===== config.mk =====
export PLATFORM = ihp-sg13g2
export DESIGN_NAME = ex_mem_pipe_reg_flat
export DESIGN_NICKNAME = d
export VERILOG_FILES = /design/src/rtl/ex_mem_pipe_reg_pkg.sv /design/src/rtl/ex_mem_pipe_reg_if.sv /design/src/rtl/ex_mem_pipe_reg_pipe_skid_buf.sv /design/src/rtl/ex_mem_pipe_reg.sv /design/src/flat_wrapper.sv
export SDC_FILE = /design/constraint.sdc
export NUM_CORES = 1
export LEC_CHECK = 0
export CORE_ASPECT_RATIO = 0.5
export CORE_MARGIN = 25
export CORE_UTILIZATION = 28
export CTS_BUF_LIST = sg13g2_buf_16
export CTS_CLUSTER_DIAMETER = 150
export CTS_CLUSTER_SIZE = 6
export DETAILED_ROUTE_END_ITERATION = 12
export DONT_BUFFER_PORTS = 1
export PLACE_DENSITY = 0.52
export SKIP_CTS_REPAIR_TIMING = 1
export SLEW_MARGIN = 40
export SYNTH_ARGS = -nofsm -noshare
export SYNTH_HDL_FRONTEND = slang
export SYNTH_HIERARCHICAL = 1
export SYNTH_SLANG_ARGS = --single-unit
export TNS_END_PERCENT = 50

===== constraint.sdc =====
create_clock -name clk -period 3.04 [get_ports clk]
set_input_delay 0.456 -clock clk [delete_from_list [all_inputs] [get_ports clk]]
set_output_delay 0.456 -clock clk [all_outputs]
set_load 0.05 [all_outputs]

===== src/rtl/ex_mem_pipe_reg_pkg.sv =====
// Shared constants for the EX->MEM pipeline register: holding-FSM state codes
// and the layout of the packed payload vector (MSB..LSB: pc|zero|alu|rd2|ctrl|rd).
package ex_mem_pkg;

  localparam logic [1:0] ST_EMPTY = 2'd0;
  localparam logic [1:0] ST_BUSY  = 2'd1;
  localparam logic [1:0] ST_FULL  = 2'd2;

  function automatic int unsigned payload_w(input int unsigned pc_w, input int unsigned data_w,
                                            input int unsigned ctrl_w, input int unsigned reg_w);
    return pc_w + 1 + 2 * data_w + ctrl_w + reg_w;
  endfunction

  function automatic int unsigned off_ctrl(input int unsigned reg_w);
    return reg_w;
  endfunction

  function automatic int unsigned off_rd2(input int unsigned ctrl_w, input int unsigned reg_w);
    return ctrl_w + reg_w;
  endfunction

  function automatic int unsigned off_alu(input int unsigned data_w, input int unsigned ctrl_w,
                                          input int unsigned reg_w);
    return data_w + ctrl_w + reg_w;
  endfunction

  function automatic int unsigned off_zero(input int unsigned data_w, input int unsigned ctrl_w,
                                           input int unsigned reg_w);
    return 2 * data_w + ctrl_w + reg_w;
  endfunction

  function automatic int unsigned off_pc(input int unsigned data_w, input int unsigned ctrl_w,
                                         input int unsigned reg_w);
    return 2 * data_w + ctrl_w + reg_w + 1;
  endfunction

endpackage


===== src/rtl/ex_mem_pipe_reg_if.sv =====
// Valid/ready beat bus carrying one EX->MEM payload; master drives the beat, slave returns ready.
interface ex_mem_pipe_reg_if #(
  parameter int unsigned PC_W   = 32,
  parameter int unsigned DATA_W = 32,
  parameter int unsigned CTRL_W = 8,
  parameter int unsigned REG_W  = 5
);
  logic              valid;
  logic              ready;
  logic [PC_W-1:0]   pc_next;
  logic              zero;
  logic [DATA_W-1:0] alu_result;
  logic [DATA_W-1:0] rd2;
  logic [CTRL_W-1:0] ctrl;
  logic [REG_W-1:0]  rd_addr;

  modport master (output valid, pc_next, zero, alu_result, rd2, ctrl, rd_addr, input ready);
  modport slave  (input valid, pc_next, zero, alu_result, rd2, ctrl, rd_addr, output ready);
endinterface


===== src/rtl/ex_mem_pipe_reg_pipe_skid_buf.sv =====
// Generic valid/ready holding register: main entry plus optional skid entry, with flush.
module pipe_skid_buf
  import ex_mem_pkg::*;
#(
  parameter int unsigned W       = 8,
  parameter bit          SKID_EN = 1'b1
) (
  input  logic         clk,
  input  logic         rst_n,
  input  logic         flush_i,
  input  logic         in_valid_i,
  output logic         in_ready_o,
  input  logic [W-1:0] in_data_i,
  output logic         out_valid_o,
  input  logic         out_ready_i,
  output logic [W-1:0] out_data_o
);

  logic [1:0]   state_q, state_d;
  logic [W-1:0] main_q, main_d;
  logic [W-1:0] skid_q, skid_d;
  logic         accept, issue;

  assign out_valid_o = (state_q != ST_EMPTY);
  assign out_data_o  = main_q;
  assign accept      = in_valid_i && in_ready_o;
  assign issue       = out_valid_o && out_ready_i;

  always_comb begin
    state_d = state_q;
    main_d  = main_q;
    skid_d  = skid_q;
    // Flush only empties the FSM; payload flops deliberately keep stale data.
    if (flush_i) begin
      state_d = ST_EMPTY;
    end else begin
      case (state_q)
        ST_EMPTY: if (accept) begin
          state_d = ST_BUSY;
          main_d  = in_data_i;
        end
        ST_BUSY: begin
          if (accept && issue) begin
            main_d = in_data_i;
          end else if (accept && SKID_EN) begin
            state_d = ST_FULL;
            skid_d  = in_data_i;
          end else if (issue) begin
            state_d = ST_EMPTY;
          end
        end
        ST_FULL: if (issue) begin
          state_d = ST_BUSY;
          main_d  = skid_q;
        end
        default: state_d = ST_EMPTY;
      endcase
    end
  end

  always_ff @(posedge clk or negedge rst_n) begin
    if (!rst_n) begin
      state_q <= ST_EMPTY;
      main_q  <= '0;
      skid_q  <= '0;
    end else begin
      state_q <= state_d;
      main_q  <= main_d;
      skid_q  <= skid_d;
    end
  end

  generate
    if (SKID_EN) begin : g_skid
      // Ready is taken from next state so it is a flop yet tracks FULL with no extra lag.
      logic rdy_q;
      always_ff @(posedge clk or negedge rst_n) begin
        if (!rst_n) rdy_q <= 1'b1;
        else        rdy_q <= (state_d != ST_FULL);
      end
      assign in_ready_o = rdy_q;
    end else begin : g_comb
      assign in_ready_o = !out_valid_o || out_ready_i;
    end
  endgenerate

endmodule


===== src/rtl/ex_mem_pipe_reg.sv =====
// EX->MEM pipeline register: packs the EX beat, buffers it with valid/ready flow
// control, and counts cycles in which MEM stalls a held beat.
module ex_mem_pipe_reg
  import ex_mem_pkg::*;
#(
  parameter int unsigned PC_W    = 32,
  parameter int unsigned DATA_W  = 32,
  parameter int unsigned CTRL_W  = 8,
  parameter int unsigned REG_W   = 5,
  parameter bit          SKID_EN = 1'b1,
  parameter int unsigned CNT_W   = 16
) (
  input  logic               clk,
  input  logic               rst_n,
  input  logic               flush,
  ex_mem_pipe_reg_if.slave   ex,
  ex_mem_pipe_reg_if.master  mem,
  output logic [CNT_W-1:0]   stall_cnt
);

  localparam int unsigned PW     = payload_w(PC_W, DATA_W, CTRL_W, REG_W);
  localparam int unsigned O_CTRL = off_ctrl(REG_W);
  localparam int unsigned O_RD2  = off_rd2(CTRL_W, REG_W);
  localparam int unsigned O_ALU  = off_alu(DATA_W, CTRL_W, REG_W);
  localparam int unsigned O_ZERO = off_zero(DATA_W, CTRL_W, REG_W);
  localparam int unsigned O_PC   = off_pc(DATA_W, CTRL_W, REG_W);

  logic [PW-1:0]    in_data, out_data;
  logic             ex_ready_w, mem_valid_w;
  logic [CNT_W-1:0] stall_q, stall_d;

  assign in_data = {ex.pc_next, ex.zero, ex.alu_result, ex.rd2, ex.ctrl, ex.rd_addr};

  pipe_skid_buf #(
    .W       (PW),
    .SKID_EN (SKID_EN)
  ) u_buf (
    .clk         (clk),
    .rst_n       (rst_n),
    .flush_i     (flush),
    .in_valid_i  (ex.valid),
    .in_ready_o  (ex_ready_w),
    .in_data_i   (in_data),
    .out_valid_o (mem_valid_w),
    .out_ready_i (mem.ready),
    .out_data_o  (out_data)
  );

  assign ex.ready       = ex_ready_w;
  assign mem.valid      = mem_valid_w;
  assign mem.rd_addr    = out_data[REG_W-1:0];
  assign mem.ctrl       = out_data[O_CTRL +: CTRL_W];
  assign mem.rd2        = out_data[O_RD2 +: DATA_W];
  assign mem.alu_result = out_data[O_ALU +: DATA_W];
  assign mem.zero       = out_data[O_ZERO];
  assign mem.pc_next    = out_data[O_PC +: PC_W];

  // Saturating; flush does not clear it.
  always_comb begin
    stall_d = stall_q;
    if (mem_valid_w && !mem.ready && (stall_q != '1)) stall_d = stall_q + CNT_W'(1);
  end

  always_ff @(posedge clk or negedge rst_n) begin
    if (!rst_n) stall_q <= '0;
    else        stall_q <= stall_d;
  end

  assign stall_cnt = stall_q;

endmodule


===== src/flat_wrapper.sv =====
// flat-port wrapper written by rule: the top's interface ports become plain ports
module ex_mem_pipe_reg_flat import ex_mem_pkg::*;
#(
  parameter int unsigned PC_W    = 32,
  parameter int unsigned DATA_W  = 32,
  parameter int unsigned CTRL_W  = 8,
  parameter int unsigned REG_W   = 5,
  parameter bit          SKID_EN = 1'b1,
  parameter int unsigned CNT_W   = 16
)
  (clk, rst_n, flush, stall_cnt, ex_valid, ex_pc_next, ex_zero, ex_alu_result, ex_rd2, ex_ctrl, ex_rd_addr, ex_ready, mem_valid, mem_pc_next, mem_zero, mem_alu_result, mem_rd2, mem_ctrl, mem_rd_addr, mem_ready);
  ex_mem_pipe_reg_if #(.PC_W(PC_W), .DATA_W(DATA_W), .CTRL_W(CTRL_W), .REG_W(REG_W)) ex_i ();
  ex_mem_pipe_reg_if #(.PC_W(PC_W), .DATA_W(DATA_W), .CTRL_W(CTRL_W), .REG_W(REG_W)) mem_i ();
  input  logic clk;
  input  logic rst_n;
  input  logic flush;
  output logic [CNT_W-1:0] stall_cnt;
  input wire logic [$bits(ex_i.valid)-1:0] ex_valid;
  input wire logic [$bits(ex_i.pc_next)-1:0] ex_pc_next;
  input wire logic [$bits(ex_i.zero)-1:0] ex_zero;
  input wire logic [$bits(ex_i.alu_result)-1:0] ex_alu_result;
  input wire logic [$bits(ex_i.rd2)-1:0] ex_rd2;
  input wire logic [$bits(ex_i.ctrl)-1:0] ex_ctrl;
  input wire logic [$bits(ex_i.rd_addr)-1:0] ex_rd_addr;
  output wire logic [$bits(ex_i.ready)-1:0] ex_ready;
  output wire logic [$bits(mem_i.valid)-1:0] mem_valid;
  output wire logic [$bits(mem_i.pc_next)-1:0] mem_pc_next;
  output wire logic [$bits(mem_i.zero)-1:0] mem_zero;
  output wire logic [$bits(mem_i.alu_result)-1:0] mem_alu_result;
  output wire logic [$bits(mem_i.rd2)-1:0] mem_rd2;
  output wire logic [$bits(mem_i.ctrl)-1:0] mem_ctrl;
  output wire logic [$bits(mem_i.rd_addr)-1:0] mem_rd_addr;
  input wire logic [$bits(mem_i.ready)-1:0] mem_ready;
  assign ex_i.valid = ex_valid;
  assign ex_i.pc_next = ex_pc_next;
  assign ex_i.zero = ex_zero;
  assign ex_i.alu_result = ex_alu_result;
  assign ex_i.rd2 = ex_rd2;
  assign ex_i.ctrl = ex_ctrl;
  assign ex_i.rd_addr = ex_rd_addr;
  assign ex_ready = ex_i.ready;
  assign mem_valid = mem_i.valid;
  assign mem_pc_next = mem_i.pc_next;
  assign mem_zero = mem_i.zero;
  assign mem_alu_result = mem_i.alu_result;
  assign mem_rd2 = mem_i.rd2;
  assign mem_ctrl = mem_i.ctrl;
  assign mem_rd_addr = mem_i.rd_addr;
  assign mem_i.ready = mem_ready;
  ex_mem_pipe_reg #(.PC_W(PC_W), .DATA_W(DATA_W), .CTRL_W(CTRL_W), .REG_W(REG_W), .SKID_EN(SKID_EN), .CNT_W(CNT_W)) u_core (.clk(clk), .rst_n(rst_n), .flush(flush), .ex(ex_i), .mem(mem_i), .stall_cnt(stall_cnt));
endmodule

; Yosys cells after proc, flatten, opt, wreduce, memory -nomap -nowiden
; Cells that the tools add are included.
[totals]
out_inout_bits = 128
ff_bits = 239
inputBits = 115
[classes]
n_addsub = 1
n_reduce_logical = 11
n_eq_ne = 7
muxes = 11
bitwise = 2
[ops]
columns = cell, n
row1 = 2-to-1 mux 110 bit, 3
row2 = one-hot mux 110 bit (3 select lines), 1
row3 = adder 16 x 1 -> 16 bit (second input constant), 1
row4 = != test 16 bit (second input constant), 1
row5 = 2-to-1 mux 2 bit, 6
row6 = != test 2 bit (second input constant), 4
row7 = one-hot mux 2 bit (3 select lines), 1
row8 = logical AND 1 bit, 5
row9 = AND reduction 5 bit, 1
row10 = AND reduction 4 bit, 1
row11 = nonzero test 3 bit, 1
row12 = == test 2 x 1 -> 1 bit (second input constant), 1
row13 = == test 2 bit (second input constant), 1
row14 = logical NOT 2 bit, 1
row15 = inverter 1 bit, 2
row16 = nonzero test 2 bit, 1
row17 = logical NOT 1 bit, 1

; Longest topological paths before layout
[logic_depth]
ltp_word = 8
depth_mapped = 7
ltp_nobuf = 5

; Cells and area by module
; The synthesis kept the hierarchy.
[modules_own_cells]
columns = module, area_per_inst_um2, cells_each, n_inst, seq_area_each_um2
row1 = pipe_skid_buf, 18009.7, 609, 1, 10924.5
row2 = ex_mem_pipe_reg, 1442.4, 82, 1, 783.8

; Worst setup path before layout
; No wires, ideal clock.
[synth_timing]
kind = input to register
startpoint = input ex_valid
endpoint = register u_core.u_buf.skid_q[20]
arrival_ps = 1151
stages = 7
t_required_ps = 2922
slack_ps = 1771
path_cell_list = nor2b_2 -> nor2b_2 -> nand3_1 -> buf_4 -> buf_16 -> buf_16 -> mux2_1
[synth_via]
elab_chain_len = 4
[synth_rtl]
columns = item, line
row1 = from (decl), flat_wrapper.sv:18  ; input wire logic [$bits(ex_i.valid)-1:0] ex_valid;
row2 = logical AND 1 bit (*), ex_mem_pipe_reg_pipe_skid_buf.sv:26  ; assign accept = in_valid_i && in_ready_o;
row3 = logical AND 1 bit, ex_mem_pipe_reg_pipe_skid_buf.sv:43  ; if (accept && issue) begin
row4 = inverter 1 bit (no source line), -
row5 = AND reduction 4 bit (no source line) (*), -
row6 = to (signal assigned), ex_mem_pipe_reg_pipe_skid_buf.sv:69  ; skid_q <= skid_d;
row7 = to (decl), ex_mem_pipe_reg_pipe_skid_buf.sv:21  ; logic [W-1:0] skid_q, skid_d;
; Every way passes the cells marked *; elsewhere a longest branch is shown, timed or not.
; A chain may end at the register's enable or synchronous reset.

; Worst setup path after layout
[layout_timing]
startpoint = register u_core.u_buf.state_q[0]
endpoint = register u_core.u_buf.main_q[32] (netlist: u_core/u_buf/out_data_o[32])
[layout_via]
elab_chain_len = 5
[layout_rtl]
columns = item, line
row1 = from (decl), ex_mem_pipe_reg_pipe_skid_buf.sv:19  ; logic [1:0] state_q, state_d;
row2 = from (signal assigned), ex_mem_pipe_reg_pipe_skid_buf.sv:67  ; state_q <= state_d;
row3 = nonzero test 2 bit, ex_mem_pipe_reg_pipe_skid_buf.sv:24  ; assign out_valid_o = (state_q != ST_EMPTY);
row4 = logical AND 1 bit, ex_mem_pipe_reg_pipe_skid_buf.sv:27  ; assign issue = out_valid_o && out_ready_i;
row5 = logical AND 1 bit, ex_mem_pipe_reg_pipe_skid_buf.sv:43
row6 = != test 2 bit (no source line), -
row7 = AND reduction 5 bit (no source line), -
row8 = to (signal assigned), ex_mem_pipe_reg_pipe_skid_buf.sv:68  ; main_q <= main_d;
row9 = to (decl), ex_mem_pipe_reg_pipe_skid_buf.sv:20  ; logic [W-1:0] main_q, main_d;
; Several ways; a longest one is shown, not always the timed one.

==> results.txt <==
----------------------------------------------------
[Synth]
  Total of flip-flops plus latches after synthesis ... approximately 240
  Post-synthesis instance area ... roughly 19000 um^2
  Sequential share of the synthesized area ... approximately 60%
  Warnings from Yosys ... 5
  Post-synthesis instance total ... 691
  Syn nets ... approximately 810
  Post-Syn Area per Cell ... ~28 um^2
  Synth unique cells ... 32

[STA]
  Final period utilization ... 60.7%
  Headroom to the max-slew limit ... 86.2%
  Achievable clock frequency ... about 0.54 GHz
  Final Hold Vio Count ... 0
  Setup Skew ... ~6.2 ps
  Crit path time final ... approximately 1800 ps
  RSZ-0062 raised after global routing ... false
  Max Slew Vio Count ... 0
  Hold_ws ... ~260 ps
  Setup total negative slack ... 0 ps
  Slew @ Worst Pin ... between 300 and 400 ps
  # setup viols final ... 0
  Number of max-fanout violations in the final report ... 0

[Route]
  Wire length on Metal2 ... between 20000 and 30000 um
  Detail Route Metal4 WL ... 18 um
  Pre-antenna DRT Iters ... 4
  Number of design rule violations left after detail routing ... 0
  Remaining antenna violation count ... 0
  Via count ... 5587
  Total length of routed wires ... a little under 40000 um
  Iteration-0 DRC Markers ... approximately 230
  Metal3 layer wire length in the routed design ... between 10000 and 15000 um
  Average wire per standard cell ... 51.1 um
  Ratio of routed vias to standard cells ... around 7.4

[Critical path]
  Crit path largest cell delay ... ~280 ps
  Kind of start point of the critical path ... flop
  Arr. time, crit path ... ~2000 ps
  Crit. End Element ... flop
  Series of cell instances along the critical path ... nand2b_1 -> buf_2 -> buf_1 -> buf_1 -> buf_1 -> mux2_1 -> mux2_1
  Req. time, crit path ... 3180 ps
  Worst path slowest cell ... sg13g2_buf_1
  Gate family responsible for the most delay along the worst path ... buffers and inverters
  Crit path max fanout ... 8
  Library cell appearing most often on the critical path ... sg13g2_buf_1
  Critical path buffers and inverters ... 4
  Critical path start-end classification ... reg2reg

[CTS]
  Max H-tree Level ... 3
  CTS max path bufs ... 3
  Clock sink count ... 239
  Number of buffers created by CTS ... 49
  Later-pin clock latency in the skew report ... 270 ps
  Clk root buf ... sg13g2_buf_16
  Clock tree from TritonCTS ... built
  Clock Pin Slew Worst Setup and Hold Paths ... about 20 ps

[Pwr]
  Switching part of the total power ... about a fifth
  Internal Pwr Total ... 8100 uW
  Max rail drop VDD ... 3.33 mV
  Cell area power density ... roughly 500 nW/um^2
  Combinational share of power ... under 10%
  Leakage ... a little over 3 uW
  Clock share of power ... between 30% and 40%
  Flop pwr share ... between 60% and 70%
  Sw power ... about 2200 uW

[Floorplanning]
  Core region area ... between 60000 and 70000 um^2
  Area of the die ... 99900 um^2
  I/O pin total ... about 240
  Total number of placement rows ... between 40 and 50
  Initial standard-cell utilization of the core ... 28.8%
  Tapcell count ... 0
  Vertical die dimension ... around 240 um
  DIE WIDTH ... 423 um

[GRT]
  Maximum number of pins on one net before global-route repair ... 240
  Metal3 GRT Util ... between 6 and 7%
  First-pass GRT wire length ... about 54000 um
  Vias in the first global route ... 6225
  Metal2 routing resource usage after global routing ... roughly 14%
  Overall global routing resource usage ... between 4 and 5%
  Global-route Metal4 utilization ... 0.00427%
  Routing layer with the top usage in global route ... Metal2
  Number of antenna violations at the first check in global routing ... 0
  Gr ovfl total ... 0

[Placed design]
  Placer's final routability congestion estimate ... 0.469
  Count of input and output buffers ... 0
  Number of placed instances with taps included ... just over 700
  Post-DP HPWL ... ~29000 um

[Layout]
  Area added between synthesis and finish ... 8.64%
  NumNets Final ... ~870
  Fraction of final layout cells with drive strength greater than 1 ... 7.55%
  N_diodes ... 0
  Number of non-filler instances in the completed layout ... 755

[Run status]
  Outcome ... completed

[Min path]
  Class of the most critical hold timing path ... in2reg

[Job]
  Number of violations of the max-capacitance limit ... 0

----------------------------------------------------
[metrics by stage]
step	cell area (um^2)	util (%)	total power, uW	worst slack, ps
after floorplan	19500	-	6710	1770
after global placement	18900	28.0	6950	1180
after detailed placement	18900	28.0	6970	1140
after CTS	21100	31.3	10400	1170
after global routing	21100	31.3	10600	1050
final	21100	31.3	10300	1190
[power by group through the flow]
stage / combinational (uW) / sequential (uW) / clock [uW]
floorplan: 595 / 6110 / 0
global placement: 620 / 6330 / 0
detailed placement: 645 / 6320 / 0
CTS: 638 / 6310 / 3430
global route: 692 / 6360 / 3560
finish: 632 / 6270 / 3380
[cell type report]
type | instances | area [um^2]
timing repair buffer | 52 | 379
fill | 4161 | 46400
clock inverter | 1 | 5.44
clock buffer | 49 | 2220
sequential | 239 | 11700
inverter | 8 | 43.5
multi-input combinational | 406 | 6770
[logic make-up after synthesis]
kind of cell	share of synthesized area, %
AOI/OAI and AO/OA	0.709
buffers and inverters	4.99
DFF	60.2
xor gates and xnor gates	0.298
muxes	31.2
and+or+nand+nor	2.66
[cell usage after synthesis]
cell / number / area share (%)
sg13g2_or2_2: 1 / 0.056
sg13g2_dfrbpq_1: 239 / 60
sg13g2_nand2b_1: 4 / 0.19
sg13g2_a21o_1: 1 / 0.065
sg13g2_nand3b_1: 1 / 0.065
sg13g2_buf_4: 12 / 0.90
sg13g2_nor4_2: 1 / 0.11
sg13g2_or2_1: 3 / 0.14
sg13g2_nand3_1: 5 / 0.23
sg13g2_buf_2: 2 / 0.093
sg13g2_and3_1: 1 / 0.065
sg13g2_a21oi_1: 7 / 0.33
sg13g2_and2_1: 3 / 0.14
sg13g2_nand4_1: 2 / 0.11
sg13g2_or4_1: 2 / 0.15
sg13g2_buf_1: 3 / 0.11
sg13g2_xnor2_1: 2 / 0.15
sg13g2_nor2b_1: 3 / 0.14
sg13g2_xor2_1: 2 / 0.15
sg13g2_nor3_1: 5 / 0.23
sg13g2_nor2_1: 11 / 0.41
sg13g2_o21ai_1: 4 / 0.19
sg13g2_nor3_2: 2 / 0.17
sg13g2_buf_16: 10 / 2.3
sg13g2_a22oi_1: 1 / 0.056
sg13g2_nor4_1: 1 / 0.056
sg13g2_buf_8: 11 / 1.3
sg13g2_nand2_1: 7 / 0.26
sg13g2_mux2_1: 334 / 31
sg13g2_nor2b_2: 2 / 0.13
sg13g2_inv_1: 8 / 0.22
sg13g2_a21oi_2: 1 / 0.075
[state kept, by name, indices dropped and copies added (netlist names)]
register / count
u_core/u_buf/in_ready_o: 1
u_core/u_buf/skid_q: 110
u_core/stall_cnt: 16
u_core/u_buf/state_q: 2
u_core/u_buf/out_data_o: 110
[worst paths after layout]
path | start | endpoint | slack [ps] | cells past startpoint
min in group asynchronous | rst_n | u_core/u_buf/out_data_o[50]$_DFFE_PN0P_ | 310 | 0
setup reg to reg | u_core/u_buf/state_q[0]$_DFF_PN0_ | u_core/u_buf/out_data_o[32]$_DFFE_PN0P_ | 1190 | 7
setup / recovery | u_core/u_buf/state_q[0]$_DFF_PN0_ | u_core/u_buf/out_data_o[32]$_DFFE_PN0P_ | 1190 | 7
hold / removal | flush | u_core/u_buf/state_q[0]$_DFF_PN0_ | 260 | 1
max in group asynchronous | rst_n | u_core/u_buf/out_data_o[108]$_DFFE_PN0P_ | 2530 | 0
hold reg to reg | u_core/u_buf/skid_q[58]$_DFFE_PN0P_ | u_core/u_buf/skid_q[58]$_DFFE_PN0P_ | 310 | 1
[layer usage]
layer   up-vias  share of wire (%)
Metal5        -                  0
Metal4        0              0.047
Metal3        8                 34
Metal2     2769                 66
Metal1     2810                  -
[cells in the final DEF (no fill, tap or decap), types with 4 or more instances in the layout]
cell               n
sg13g2_nand2b_1    4
sg13g2_mux2_1    334
sg13g2_nor3_1      5
sg13g2_o21ai_1     4
sg13g2_a21oi_1     7
sg13g2_buf_16     49
sg13g2_nand3_1     5
sg13g2_inv_1       9
sg13g2_dfrbpq_1  239
sg13g2_nor2_1     11
sg13g2_buf_1      51
sg13g2_nand2_1     7
(Power assumes the default switching activity.)
